[src/rtl/simon_pkg.sv]
// ---------------------------------------------------------------------------
// simon_pkg
// Shared definitions for the Simon pattern player: command op codes, color
// codes, the player state enum and a small constant helper.
// ---------------------------------------------------------------------------
package simon_pkg;

    // Command op codes carried on cmd_op
    localparam logic [1:0] OP_PUSH  = 2'b00;
    localparam logic [1:0] OP_PLAY  = 2'b01;
    localparam logic [1:0] OP_CLEAR = 2'b10;
    localparam logic [1:0] OP_ABORT = 2'b11;

    // Color codes carried on cmd_color / out_color
    localparam logic [1:0] RED    = 2'b00;
    localparam logic [1:0] BLUE   = 2'b01;
    localparam logic [1:0] GREEN  = 2'b10;
    localparam logic [1:0] YELLOW = 2'b11;

    typedef enum logic [1:0] {
        IDLE = 2'd0,
        ON   = 2'd1,
        GAP  = 2'd2
    } player_state_t;

    // Larger of two integers, used to size the shared ON/GAP timer
    function automatic int max_int(input int a, input int b);
        return (a > b) ? a : b;
    endfunction

endpackage

[src/rtl/simon_pattern_player_color_buffer.sv]
// ---------------------------------------------------------------------------
// color_buffer
// DEPTH x 2-bit register array holding the stored Simon pattern.
// Ports:
//   i_clock     system clock
//   i_wr_en     write strobe for the single synchronous write port
//   i_wr_addr   write index
//   i_wr_color  color written at i_wr_addr
//   i_rd_addr   read index (combinational read)
//   o_rd_color  color stored at i_rd_addr
// ---------------------------------------------------------------------------
module color_buffer #(
    parameter int DEPTH = 32
) (
    input  logic                     i_clock,
    input  logic                     i_wr_en,
    input  logic [$clog2(DEPTH)-1:0] i_wr_addr,
    input  logic [1:0]               i_wr_color,
    input  logic [$clog2(DEPTH)-1:0] i_rd_addr,
    output logic [1:0]               o_rd_color
);

    logic [1:0] r_mem [DEPTH];

    // NOTE: the storage has no reset; entries beyond count are never read,
    // so clearing them would only cost reset routing.
    always_ff @(posedge i_clock) begin
        if (i_wr_en) begin
            r_mem[i_wr_addr] <= i_wr_color;
        end
    end

    assign o_rd_color = r_mem[i_rd_addr];

endmodule

[src/rtl/simon_pattern_player.sv]
// ---------------------------------------------------------------------------
// simon_pattern_player
// Plays back a stored Simon color pattern as one-cycle on/off strobes toward
// the LED and audio drivers, timing each flash and the dark gap after it.
// Ports:
//   clock, reset          system clock, synchronous active-high reset
//   cmd_valid             command strobe, one command per asserted cycle
//   cmd_op, cmd_color     command op code and PUSH color
//   busy                  high while a pattern is playing
//   count, full           number of stored colors, count == DEPTH
//   done                  one-cycle pulse when playback ends or is aborted
//   led_strobe            one-cycle write strobe to the LED driver
//   audio_strobe          one-cycle write strobe to the audio driver
//   out_color, out_on     color and on/off value qualified by the strobes
// ---------------------------------------------------------------------------
module simon_pattern_player
    import simon_pkg::*;
#(
    parameter int DEPTH      = 32,
    parameter int ON_CYCLES  = 25_000_000,
    parameter int GAP_CYCLES = 12_500_000
) (
    input  logic                   clock,
    input  logic                   reset,
    input  logic                   cmd_valid,
    input  logic [1:0]             cmd_op,
    input  logic [1:0]             cmd_color,
    output logic                   busy,
    output logic [$clog2(DEPTH):0] count,
    output logic                   full,
    output logic                   done,
    output logic                   led_strobe,
    output logic                   audio_strobe,
    output logic [1:0]             out_color,
    output logic                   out_on
);

    localparam int AW   = $clog2(DEPTH);
    localparam int CW   = AW + 1;
    localparam int MAXC = max_int(ON_CYCLES, GAP_CYCLES);
    localparam int TW   = (MAXC > 1) ? $clog2(MAXC) : 1;

    // Timer counts down from N-1 to 0, so a phase lasts exactly N cycles
    localparam logic [TW-1:0] ON_LOAD  = TW'(ON_CYCLES - 1);
    localparam logic [TW-1:0] GAP_LOAD = TW'(GAP_CYCLES - 1);

    player_state_t  r_state;
    logic [AW-1:0]  r_idx;
    logic [CW-1:0]  r_count;
    logic [TW-1:0]  r_timer;
    logic           r_busy;
    logic           r_done;
    logic           r_strobe;
    logic [1:0]     r_color;
    logic           r_on;

    logic           w_full;
    logic           w_push;
    logic           w_abort;
    logic           w_last;
    logic [AW-1:0]  w_rd_addr;
    logic [1:0]     w_rd_color;

    assign w_full  = (r_count == CW'(DEPTH));
    assign w_push  = cmd_valid && (cmd_op == OP_PUSH) && (r_state == IDLE) && !w_full;
    assign w_abort = cmd_valid && (cmd_op == OP_ABORT);
    assign w_last  = ((CW'(r_idx) + CW'(1)) == r_count);

    // The buffer is only read when a new on-strobe is launched: index 0 from
    // IDLE, or the next index at GAP expiry. Off-strobes reuse r_color.
    assign w_rd_addr = (r_state == GAP) ? (r_idx + AW'(1)) : '0;

    color_buffer #(
        .DEPTH (DEPTH)
    ) u_color_buffer (
        .i_clock    (clock),
        .i_wr_en    (w_push),
        .i_wr_addr  (r_count[AW-1:0]),
        .i_wr_color (cmd_color),
        .i_rd_addr  (w_rd_addr),
        .o_rd_color (w_rd_color)
    );

    // NOTE: all state here is written with non-blocking assignments so every
    // register samples pre-edge values, whatever the statement order.
    always_ff @(posedge clock) begin
        if (reset) begin
            r_state  <= IDLE;
            r_idx    <= '0;
            r_count  <= '0;
            r_timer  <= '0;
            r_busy   <= 1'b0;
            r_done   <= 1'b0;
            r_strobe <= 1'b0;
            r_color  <= 2'b00;
            r_on     <= 1'b0;
        end else begin
            r_done   <= 1'b0;
            r_strobe <= 1'b0;
            case (r_state)
                IDLE: begin
                    if (cmd_valid) begin
                        case (cmd_op)
                            OP_PUSH: begin
                                if (!w_full) r_count <= r_count + CW'(1);
                            end
                            OP_CLEAR: r_count <= '0;
                            OP_PLAY: begin
                                if (r_count != '0) begin
                                    r_state  <= ON;
                                    r_busy   <= 1'b1;
                                    r_idx    <= '0;
                                    r_timer  <= ON_LOAD;
                                    r_strobe <= 1'b1;
                                    r_color  <= w_rd_color;
                                    r_on     <= 1'b1;
                                end else begin
                                    r_done <= 1'b1;
                                end
                            end
                            default: ;
                        endcase
                    end
                end
                ON: begin
                    if (w_abort) begin
                        r_state  <= IDLE;
                        r_busy   <= 1'b0;
                        r_done   <= 1'b1;
                        r_strobe <= 1'b1;
                        r_on     <= 1'b0;
                    end else if (r_timer == '0) begin
                        r_state  <= GAP;
                        r_timer  <= GAP_LOAD;
                        r_strobe <= 1'b1;
                        r_on     <= 1'b0;
                    end else begin
                        r_timer <= r_timer - TW'(1);
                    end
                end
                GAP: begin
                    if (w_abort || ((r_timer == '0) && w_last)) begin
                        r_state <= IDLE;
                        r_busy  <= 1'b0;
                        r_done  <= 1'b1;
                    end else if (r_timer == '0) begin
                        r_state  <= ON;
                        r_idx    <= r_idx + AW'(1);
                        r_timer  <= ON_LOAD;
                        r_strobe <= 1'b1;
                        r_color  <= w_rd_color;
                        r_on     <= 1'b1;
                    end else begin
                        r_timer <= r_timer - TW'(1);
                    end
                end
                default: r_state <= IDLE;
            endcase
        end
    end

    assign busy         = r_busy;
    assign count        = r_count;
    assign full         = w_full;
    assign done         = r_done;
    assign led_strobe   = r_strobe;
    assign audio_strobe = r_strobe;
    assign out_color    = r_color;
    assign out_on       = r_on;

endmodule

[config.mk]
export PLATFORM = asap7
export DESIGN_NAME = simon_pattern_player
export DESIGN_NICKNAME = d
export VERILOG_FILES = /design/src/rtl/simon_pkg.sv /design/src/rtl/simon_pattern_player_color_buffer.sv /design/src/rtl/simon_pattern_player.sv
export SDC_FILE = /design/constraint.sdc
export NUM_CORES = 1
export LEC_CHECK = 0
export BUFFER_PORTS_ARGS = -buffer_cell BUFx4_ASAP7_75t_R
export CELL_PAD_IN_SITES_DETAIL_PLACEMENT = 1
export CELL_PAD_IN_SITES_GLOBAL_PLACEMENT = 1
export CORE_MARGIN = 1.5
export CORE_UTILIZATION = 50
export CORNER = TC
export CTS_CLUSTER_DIAMETER = 25
export DETAILED_ROUTE_END_ITERATION = 6
export GPL_TIMING_DRIVEN = 0
export PLACE_DENSITY = 0.79
export SLEW_MARGIN = 20
export SYNTH_ARGS = -nofsm -noshare
export SYNTH_HDL_FRONTEND = slang
export SYNTH_SLANG_ARGS = --single-unit
[constraint.sdc]
# times in ps, capacitances in fF
create_clock -name clock -period 420 [get_ports clock]
set_input_delay 84 -clock clock [delete_from_list [all_inputs] [get_ports clock]]
set_output_delay 84 -clock clock [all_outputs]
set_load 5 [all_outputs]
==> flow_metrics.env, run 1 <==
export IMPL_run_status="finished clean"
export IMPL_netlist_instances=704
export IMPL_peakVddDrop_mv=2.50
export IMPL_finalClockSkew_ps=6.31
export IMPL_grt_pass1_wl_mm=3.41
export IMPL_route_m3_wl_mm=1.14
export IMPL_clockBufferDepth=2
export IMPL_drc=0
export IMPL_rows=49
export IMPL_clock_sinks=108
export IMPL_reg2reg_from="r_timer[0]$_SDFFE_PP0P_"
export IMPL_drtAntennaViolNets=0
export IMPL_setup_viol_count_final=0
export IMPL_yosysTopAreaCell="DFFHQNx1"
export IMPL_synthesis_area_um2=89.5
export IMPL_cts_hold_buf=0
export IMPL_period_share_pct=95.4
export IMPL_wl_mm=2.23
export IMPL_post_cts_setup_buffers=0
export IMPL_cts_htree_levels=3
export IMPL_worstPathMaxFanout=10
export IMPL_ys_types=42
export IMPL_diodes=0
export IMPL_yosysSeqAreaShare_pct=35.2
export IMPL_max_freq_mhz=2500
export IMPL_holdWs_ps=39.4
export IMPL_fin_tns_setup_ps=0
export IMPL_startpoint="r_timer[0]$_SDFFE_PP0P_"
export IMPL_gp_routability_congestion=0.573
export IMPL_die_area_um2=268
export IMPL_vias_per_cell=8.20
export IMPL_p_leak_nw=92.9
export IMPL_cp_endpoint="r_timer[10]$_SDFFE_PP0P_"
export IMPL_maxSlewViolCount=0
export IMPL_ys_warn_count=1
export IMPL_endpoint_kind="register"
export IMPL_drive_gt1_share_pct=29.5
export IMPL_yosys_most_used_dff="DFFHQNx1"
export IMPL_ys_seq_elements=108
export IMPL_numCtsBuffers=9
export IMPL_post_dp_hpwl_mm=1.66
export IMPL_required_ps=478
export IMPL_io_pins=21
export IMPL_core_um2=176
export IMPL_clk_latency_ps=71
export IMPL_post_synth_cell_area_avg_um2=0.127
export IMPL_cts_resized_gates=0
export IMPL_initial_core_util_pct=50.7
export IMPL_critical_path_class="register to register"
export IMPL_grt_pass1_vias=6385
export IMPL_final_cell_mix="DFFHQNx1 (108), AO21x1 (88), NOR2x1 (74), AND2x2 (46), INVx1 (39)"
export IMPL_rsz0062_at_grt="false"
export IMPL_area_growth_pct=8.33
export IMPL_io_buffers=18
export IMPL_reg2reg_slack_ps=19
export IMPL_r2r_cells=8
export IMPL_die_y_um=16.4
export IMPL_drtIter0Drc=178
export IMPL_wl_per_cell_um=2.67
export IMPL_vias=6857
export IMPL_track_usage_pct=10.1
export IMPL_pwr_density_cell_nw_per_um2=7190
export IMPL_first_pass_iters=4
export IMPL_period_needed_ps=401
export IMPL_hold_class="input port to register"
export IMPL_arrival_ps=459
export IMPL_clockRootBuffer="BUFx4"
export IMPL_r2r_end="r_timer[10]$_SDFFE_PP0P_"
export IMPL_startpoint_type="register"
export IMPL_drv_cap=0
export IMPL_dr_wl_m4_um=180
export IMPL_clk_pin_slew_worst_paths_ps=35
export IMPL_grt_max_degree=20
export IMPL_syn_nets=711
export IMPL_wl_m2_um=884
export IMPL_synth_top_cell_area_share_pct=35.2
export IMPL_cts_tree="done"
export IMPL_synth_area_leaders="DFFHQNx1 (35%), AO21x1 (8.6%), NOR2x1 (7.2%)"
export IMPL_final_hold_violation_count=0
export IMPL_synth_async_sr_flop_share_pct=0
export IMPL_fp_dieW_um=16.4
export IMPL_final_common_cell="DFFHQNx1"
export IMPL_tightest_slew_ps=87.9
export IMPL_grt_overflow=0
export IMPL_nNetsFinal=740
export IMPL_relSlewSlack_pct=72.5
## flip-flops by register name (all words and copies together) (netlist names)
register,flops
out_on,1
count,6
r_timer,25
r_state,2
out_color,2
audio_strobe,1
done,1
r_idx,5
busy,1
u_color_buffer.r_mem,64
## synth_stat cells (6+ instances only)
master / count
AND2x2: 46
AND3x1: 38
AND4x1: 30
AO21x1: 88
AO221x1: 15
AOI211x1: 6
AOI21x1: 17
AOI221x1: 6
BUFx2: 35
DFFHQNx1: 108
INVx1: 39
NAND2x1: 38
NOR2x1: 74
OA211x2: 27
OA21x2: 29
OAI21x1: 15
OR2x2: 12
OR3x1: 22
XNOR2x2: 7
## worst max-delay path, cell delays in order (launching register included)
cell and delay, ps:
DFFHQNx1 81, AND4x2 52, AND4x2 46, AND5x2 46, AND5x2 47, OA21x2 39
BUFx6f 29, AO21x1 18, AO32x2 27
## power by group
| group | internal (mW) | switching [mW] | total (mW) |
|---|---|---|---|
| logic | 0.0717 | 0.0832 | 0.155 |
| registers | 0.320 | 0.0123 | 0.332 |
| clock network | 0.0945 | 0.115 | 0.210 |
## final cells by class
type,count,area (µm²)
plain buffers,41,3.22
clock buffers,11,1.79
clock inverters,5,0.962
fillers,1226,79.5
inverters,40,1.76
multi-input cells,515,53.0
flip-flops and latches,108,31.5
well taps,98,2.86
repair buffers,18,1.84
## per-stage QoR
stage                     instance area, µm²  util [%]  power, mW  worst slack [ps]  std cells
after floorplan                         89.5         -      0.477              54.2        704
after global placement                  94.2      53.4      0.496              28.3        820
after detailed placement                94.2      53.4      0.498              25.7        820
after CTS                               96.9      54.9      0.698              22.7        836
after global routing                    96.9      54.9      0.711              11.4        836
final                                   96.9      54.9      0.697              19.4        836
## metal layers
| layer | vias to the layer above | share of wire, % | global-route usage [%] |
|---|---|---|---|
| M6 | 0 | 0 | 0 |
| M1 | 2579 | - | - |
| M5 | 0 | 1.2 | 1.69 |
| M3 | 389 | 51 | 21.4 |
| M2 | 3857 | 40 | 23.8 |
| M4 | 32 | 8.1 | 1.74 |
| M7 | - | 0 | 0 |
## worst min-delay path by stage
stage	start	end	cells after the start
2_1_floorplan	out_on$_SDFFE_PP0P_	out_on$_SDFFE_PP0P_	1
3_3_place_gp	out_on$_SDFFE_PP0P_	out_on$_SDFFE_PP0P_	1
3_5_place_dp	out_on$_SDFFE_PP0P_	out_on$_SDFFE_PP0P_	1
4_1_cts	cmd_color[0]	u_color_buffer.r_mem[8][0]$_DFFE_PP_	2
5_1_grt	cmd_color[0]	u_color_buffer.r_mem[8][0]$_DFFE_PP_	2
6_report	cmd_color[0]	u_color_buffer.r_mem[8][0]$_DFFE_PP_	2
## cells by family after synthesis
logic type / count (synthesis) / synth area share (%)
AOI/OAI and AO/OA: 215 / 27.0
buffers and inverters: 81 / 5.57
and+or+nand+nor: 290 / 30.5
DFF: 108 / 35.2
xor gates and xnor gates: 10 / 1.81
No activity file was read; power rests on OpenSTA's default activity.
==> run 2: changes to the inputs <==
CORE_UTILIZATION = 40   (was 50)
CTS_CLUSTER_SIZE = 8   (was default)
GPL_ROUTABILITY_DRIVEN = 0   (was default)
PLACE_DENSITY = 0.65   (was 0.79)
==> run 2 against run 1 <==
- clock power fell by 6%
- flip-flop and latch count did not move
- power fell by 1.9%
- global-route usage fell by 1.4 points
- fmax fell by 0.78%
- setup slack got worse by 3.2 ps
- sequential power barely moved
==> flow_metrics.env, run 2 (synthesis results as in run 1) <==
export IMPL_run_status="finished clean"
export IMPL_dr_wl_m4_um=152
export IMPL_total_power_uw=684
export IMPL_crit_slowest_cell="DFFHQNx1"
export IMPL_switchingPower_uw=218
export IMPL_final_cells=846
export IMPL_final_common_cell="DFFHQNx1"
export IMPL_first_pass_iters=4
export IMPL_post_dp_cell_area_um2=94.5
export IMPL_regMostFlops="u_color_buffer.r_mem"
export IMPL_fp_dieW_um=18.0
export IMPL_holdPathStages=2
export IMPL_drv_cap=0
export IMPL_startpoint_type="register"
export IMPL_io_buffers=18
export IMPL_hold_class="input port to register"
export IMPL_numCtsBuffers=9
export IMPL_max_freq_mhz=2480
export IMPL_max_stage_delay_ps=80
export IMPL_drc=0
export IMPL_core_um2=217
export IMPL_drtAntennaViolNets=0
export IMPL_io_pins=21
export IMPL_use_m3_pct=16.9
export IMPL_cts_hold_buf=0
export IMPL_reg2reg_slack_ps=16
export IMPL_drtIter0Drc=117
export IMPL_post_dp_hpwl_mm=1.74
export IMPL_nNetsFinal=740
export IMPL_largest_reg_flops=64
export IMPL_wl_mm=2.36
export IMPL_critical_path_class="register to register"
export IMPL_rsz0062_at_grt="false"
export IMPL_period_needed_ps=404
export IMPL_worstPathMaxFanout=10
export IMPL_cts_htree_levels=3
export IMPL_crit_chain="AND4x2 > AND4x2 > AND5x2 > AND5x2 > OA21x2 > BUFx6f > AO21x1 > AO32x2"
export IMPL_wl_m2_mm=1.07
export IMPL_grt_max_degree=21
export IMPL_p_int_uw=465
export IMPL_grt_pass1_wl_mm=3.56
export IMPL_pwr_density_cell_nw_per_um2=7070
export IMPL_drive_gt1_share_pct=29.5
export IMPL_p_leak_nw=92.5
export IMPL_grt_overflow=0
export IMPL_comb_power_share_pct=22.7
export IMPL_m2_usage_pct=21.9
export IMPL_clockBufferDepth=2
export IMPL_clk_pin_slew_worst_paths_ps=38
export IMPL_post_place_ws_ps=23.8
export IMPL_place_inst=830
export IMPL_required_ps=478
export IMPL_finalClockSkew_ps=6.81
export IMPL_clockRootBuffer="BUFx4"
export IMPL_post_route_cell_area_um2=96.7
export IMPL_clk_latency_ps=72
export IMPL_grt_use_m4_pct=2.32
export IMPL_rows=54
export IMPL_final_hold_violation_count=0
export IMPL_grt_busiest_layer="M2"
export IMPL_tightest_slew_ps=80.9
export IMPL_setup_viol_count_final=0
export IMPL_diodes=0
export IMPL_finalWorstSetupSlack_ps=16.3
export IMPL_initial_core_util_pct=41.2
export IMPL_cts_tree="done"
export IMPL_wl_per_cell_um=2.79
export IMPL_relSlewSlack_pct=74.7
export IMPL_final_cell_mix="DFFHQNx1 (108), AO21x1 (88), NOR2x1 (74), AND2x2 (46), INVx1 (39)"
export IMPL_die_area_um2=322
export IMPL_r2r_cells=8
export IMPL_maxSlewViolCount=0
export IMPL_endpoint_kind="register"
export IMPL_period_share_pct=96.1
export IMPL_p_seq_share_pct=48.5
export IMPL_route_m3_wl_mm=1.11
export IMPL_clock_power_share_pct=28.7
export IMPL_vias_per_cell=8.05
export IMPL_vias=6811
export IMPL_clock_sinks=108
export IMPL_swShare_pct=31.9
export IMPL_peakVddDrop_mv=2.27
export IMPL_arrival_ps=462
export IMPL_track_usage_pct=8.72
export IMPL_post_cts_setup_buffers=0
export IMPL_fin_tns_setup_ps=0
export IMPL_die_y_um=18.0
export IMPL_area_growth_pct=8.10
export IMPL_cts_resized_gates=0
export IMPL_grt_pass1_vias=6365
## run 2: metal layers
layer  vias to the layer above  part of all wire (%)
M7                           -                     0
M6                           0                     0
M5                           0                   1.3
M4                          25                   6.4
M3                         296                    47
M2                        3910                    45
M1                        2580                     -
## run 2: worst max-delay path: cells and delay by family (launching register included)
family                 cells  cell delay (ps)
buffers and inverters      1               29
flip-flops                 1               80
AO/OA/AOI/OAI              3               86
AND/OR/NAND/NOR            4              189
## run 2: final timing paths
check                                        startpoint                                    to
worst max register to register  r_timer[0]$_SDFFE_PP0P_              r_timer[10]$_SDFFE_PP0P_
worst min register to register      out_on$_SDFFE_PP0P_                   out_on$_SDFFE_PP0P_
worst max-delay path            r_timer[0]$_SDFFE_PP0P_              r_timer[10]$_SDFFE_PP0P_
worst min-delay path                       cmd_color[0]  u_color_buffer.r_mem[8][0]$_DFFE_PP_
## run 2: power by group through the flow
stage	clock [mW]	combinational [mW]	sequential [mW]
after floorplan	0	0.133	0.343
after global placement	0	0.152	0.345
after detailed placement	0	0.154	0.345
after CTS	0.199	0.155	0.332
after global routing	0.206	0.162	0.333
final	0.197	0.155	0.332
## run 2: metrics by stage
step,hold WS (ps),util (%)
2_1_floorplan,56.3,-
3_3_place_gp,58.6,43.5
3_5_place_dp,59.2,43.5
4_1_cts,37.4,44.5
5_1_grt,35.1,44.5
6_report,38.0,44.5
## run 2: area by class of cell
cell class / instances / area [µm²]
Clock buffer: 10 / 1.36
Sequential cell: 108 / 31.5
Buffer: 41 / 3.22
Fill cell: 1373 / 121
Multi-Input combinational cell: 515 / 53.0
Timing Repair Buffer: 18 / 1.84
Inverter: 40 / 1.76
Tap cell: 108 / 3.15
Clock inverter: 6 / 0.904
==> run 3: changes to the inputs <==
CORE_MARGIN = 2   (was 1.5)
==> run 3 against run 2 <==
- worst hold slack gained 1.1 ps
- clock power shrank 9%
- first-iteration DRC count grew 15%
- wire length is the same
- power shrank 2.3%
- combinational power is essentially flat
- clock-buffer cell count is the same
- core utilization grew 0.067 points
- fmax is essentially flat
- register-to-register slack is essentially flat
==> flow_metrics.env, run 3 (synthesis results as in run 1) <==
export IMPL_run_status="finished clean"
export IMPL_nFillCells=1381
export IMPL_worstPathMaxFanout=10
export IMPL_setup_viol_count_final=0
export IMPL_clk_pin_slew_worst_paths_ps=37
export IMPL_grt_pass1_vias=6364
export IMPL_nNetsFinal=740
export IMPL_numCtsBuffers=9
export IMPL_comb_power_share_pct=23.3
export IMPL_io_pins=21
export IMPL_cts_hold_buf=0
export IMPL_max_stage_delay_ps=79
export IMPL_die_area_um2=359
export IMPL_endpoint_kind="register"
export IMPL_wl_m2_mm=1.05
export IMPL_period_share_pct=96.1
export IMPL_regArea_um2=31.5
export IMPL_drtIter0Drc=135
export IMPL_peakVddDrop_mv=2.22
export IMPL_final_cells=846
export IMPL_post_place_ws_ps=23.6
export IMPL_swShare_pct=32.3
export IMPL_final_hold_violation_count=0
export IMPL_cp_endpoint="r_timer[10]$_SDFFE_PP0P_"
export IMPL_p_int_uw=452
export IMPL_vias_per_cell=8.05
export IMPL_drc=0
export IMPL_relSlewSlack_pct=72.3
export IMPL_grt_max_degree=21
export IMPL_clock_sinks=108
export IMPL_hold_class="input port to register"
export IMPL_post_dp_hpwl_mm=1.77
export IMPL_post_cts_setup_buffers=0
export IMPL_cp_top_family="simple AND/OR/NAND/NOR gates"
export IMPL_finalClockSkew_ps=6.75
export IMPL_cts_tree="done"
export IMPL_final_cell_mix="DFFHQNx1 (108), AO21x1 (88), NOR2x1 (74), AND2x2 (46), INVx1 (39)"
export IMPL_holdWs_ps=39.1
export IMPL_area_growth_pct=8.26
export IMPL_period_needed_ps=404
export IMPL_clockBufferDepth=2
export IMPL_grt_pass1_wl_mm=3.58
export IMPL_fin_tns_setup_ps=0
export IMPL_drive_gt1_share_pct=29.5
export IMPL_finalWorstSetupSlack_ps=16.4
export IMPL_wl_mm=2.36
export IMPL_wl_per_cell_um=2.79
export IMPL_crit_chain="AND4x2 > AND4x2 > AND5x2 > AND5x2 > OA21x2 > BUFx6f > AO21x1 > AO32x2"
export IMPL_largest_reg_flops=64
export IMPL_clk_latency_ps=71
export IMPL_rsz0062_at_grt="false"
export IMPL_vias=6812
export IMPL_worstSetupPathDepth=8
export IMPL_reg2reg_slack_ps=16
export IMPL_max_freq_mhz=2480
export IMPL_startpoint_type="register"
export IMPL_final_common_cell="DFFHQNx1"
export IMPL_p_leak_nw=92.1
export IMPL_track_usage_pct=7.75
export IMPL_startpoint="r_timer[0]$_SDFFE_PP0P_"
export IMPL_critical_path_class="register to register"
export IMPL_clock_power_share_pct=27.0
export IMPL_crit_buf_inv=1
export IMPL_drtAntennaViolNets=0
export IMPL_cts_htree_levels=3
export IMPL_crit_slowest_cell="DFFHQNx1"
export IMPL_fp_dieW_um=19.0
export IMPL_tightest_slew_ps=88.5
export IMPL_core_um2=217
export IMPL_initial_core_util_pct=41.2
export IMPL_rows=54
export IMPL_die_y_um=19.0
export IMPL_drv_cap=0
export IMPL_pwr_density_cell_nw_per_um2=6900
export IMPL_cts_resized_gates=0
export IMPL_io_buffers=18
export IMPL_place_inst=830
export IMPL_route_m3_wl_mm=1.14
export IMPL_p_seq_share_pct=49.7
export IMPL_dr_wl_m4_um=150
export IMPL_arrival_ps=461
export IMPL_switchingPower_uw=216
export IMPL_required_ps=477
export IMPL_clockRootBuffer="BUFx4"
export IMPL_diodes=0
export IMPL_grt_overflow=0
export IMPL_first_pass_iters=3
export IMPL_holdPathStages=2
export IMPL_regMostFlops="u_color_buffer.r_mem"
export IMPL_r2r_cells=8
export IMPL_maxSlewViolCount=0
export IMPL_multi_input_area_um2=53.0
export IMPL_r2r_end="r_timer[10]$_SDFFE_PP0P_"
export IMPL_reg2reg_from="r_timer[0]$_SDFFE_PP0P_"
[run 3: final cells by class]
class	instances	area share (%)
Multi-Input combinational cell	515	54.7
Clock inverter	6	1.32
Clock buffer	10	1.16
Sequential cell	108	32.5
Timing Repair Buffer	18	1.90
Buffer	41	3.33
Tap cell	108	3.25
Inverter	40	1.82
[run 3: metrics by stage]
step                      power (mW)  cell area [µm²]  utilization, %
after floorplan                0.477             89.5               -
after global placement         0.498             94.5            43.5
after detailed placement       0.499             94.5            43.5
after CTS                      0.670             96.9            44.6
after global routing           0.686             96.9            44.6
final                          0.668             96.9            44.6
[run 3: power by group through the flow]
stage               Clock (mW)  Sequential, mW  Combinational, mW
CTS                      0.183           0.332              0.155
detailed placement           0           0.345              0.154
floorplan                    0           0.343              0.133
finish                   0.180           0.332              0.156
global route             0.192           0.333              0.161
global placement             0           0.345              0.152
[run 3: worst register-to-register path, stage delays in order, from the launching register on]
cell	delay [ps]
DFFHQNx1	79
AND4x2	52
AND4x2	45
AND5x2	46
AND5x2	48
OA21x2	41
BUFx6f	31
AO21x1	21
AO32x2	27
[run 3: worst min path at each step]
stage               slack [ps]                                    to                start
global route                34  u_color_buffer.r_mem[8][0]$_DFFE_PP_         cmd_color[0]
global placement            59                   out_on$_SDFFE_PP0P_  out_on$_SDFFE_PP0P_
CTS                         37  u_color_buffer.r_mem[8][0]$_DFFE_PP_         cmd_color[0]
detailed placement          58                   out_on$_SDFFE_PP0P_  out_on$_SDFFE_PP0P_
finish                      39  u_color_buffer.r_mem[7][0]$_DFFE_PP_         cmd_color[0]
floorplan                   56                   out_on$_SDFFE_PP0P_  out_on$_SDFFE_PP0P_
[run 3: layer usage]
layer / track usage [%] / up-vias / part of all wire [%]
M1: - / 2580 / -
M2: 18.9 / 3907 / 44
M3: 15.5 / 302 / 48
M4: 1.83 / 23 / 6.4
M5: 1.22 / 0 / 1.0
M6: 0 / 0 / 0
M7: 0 / - / 0
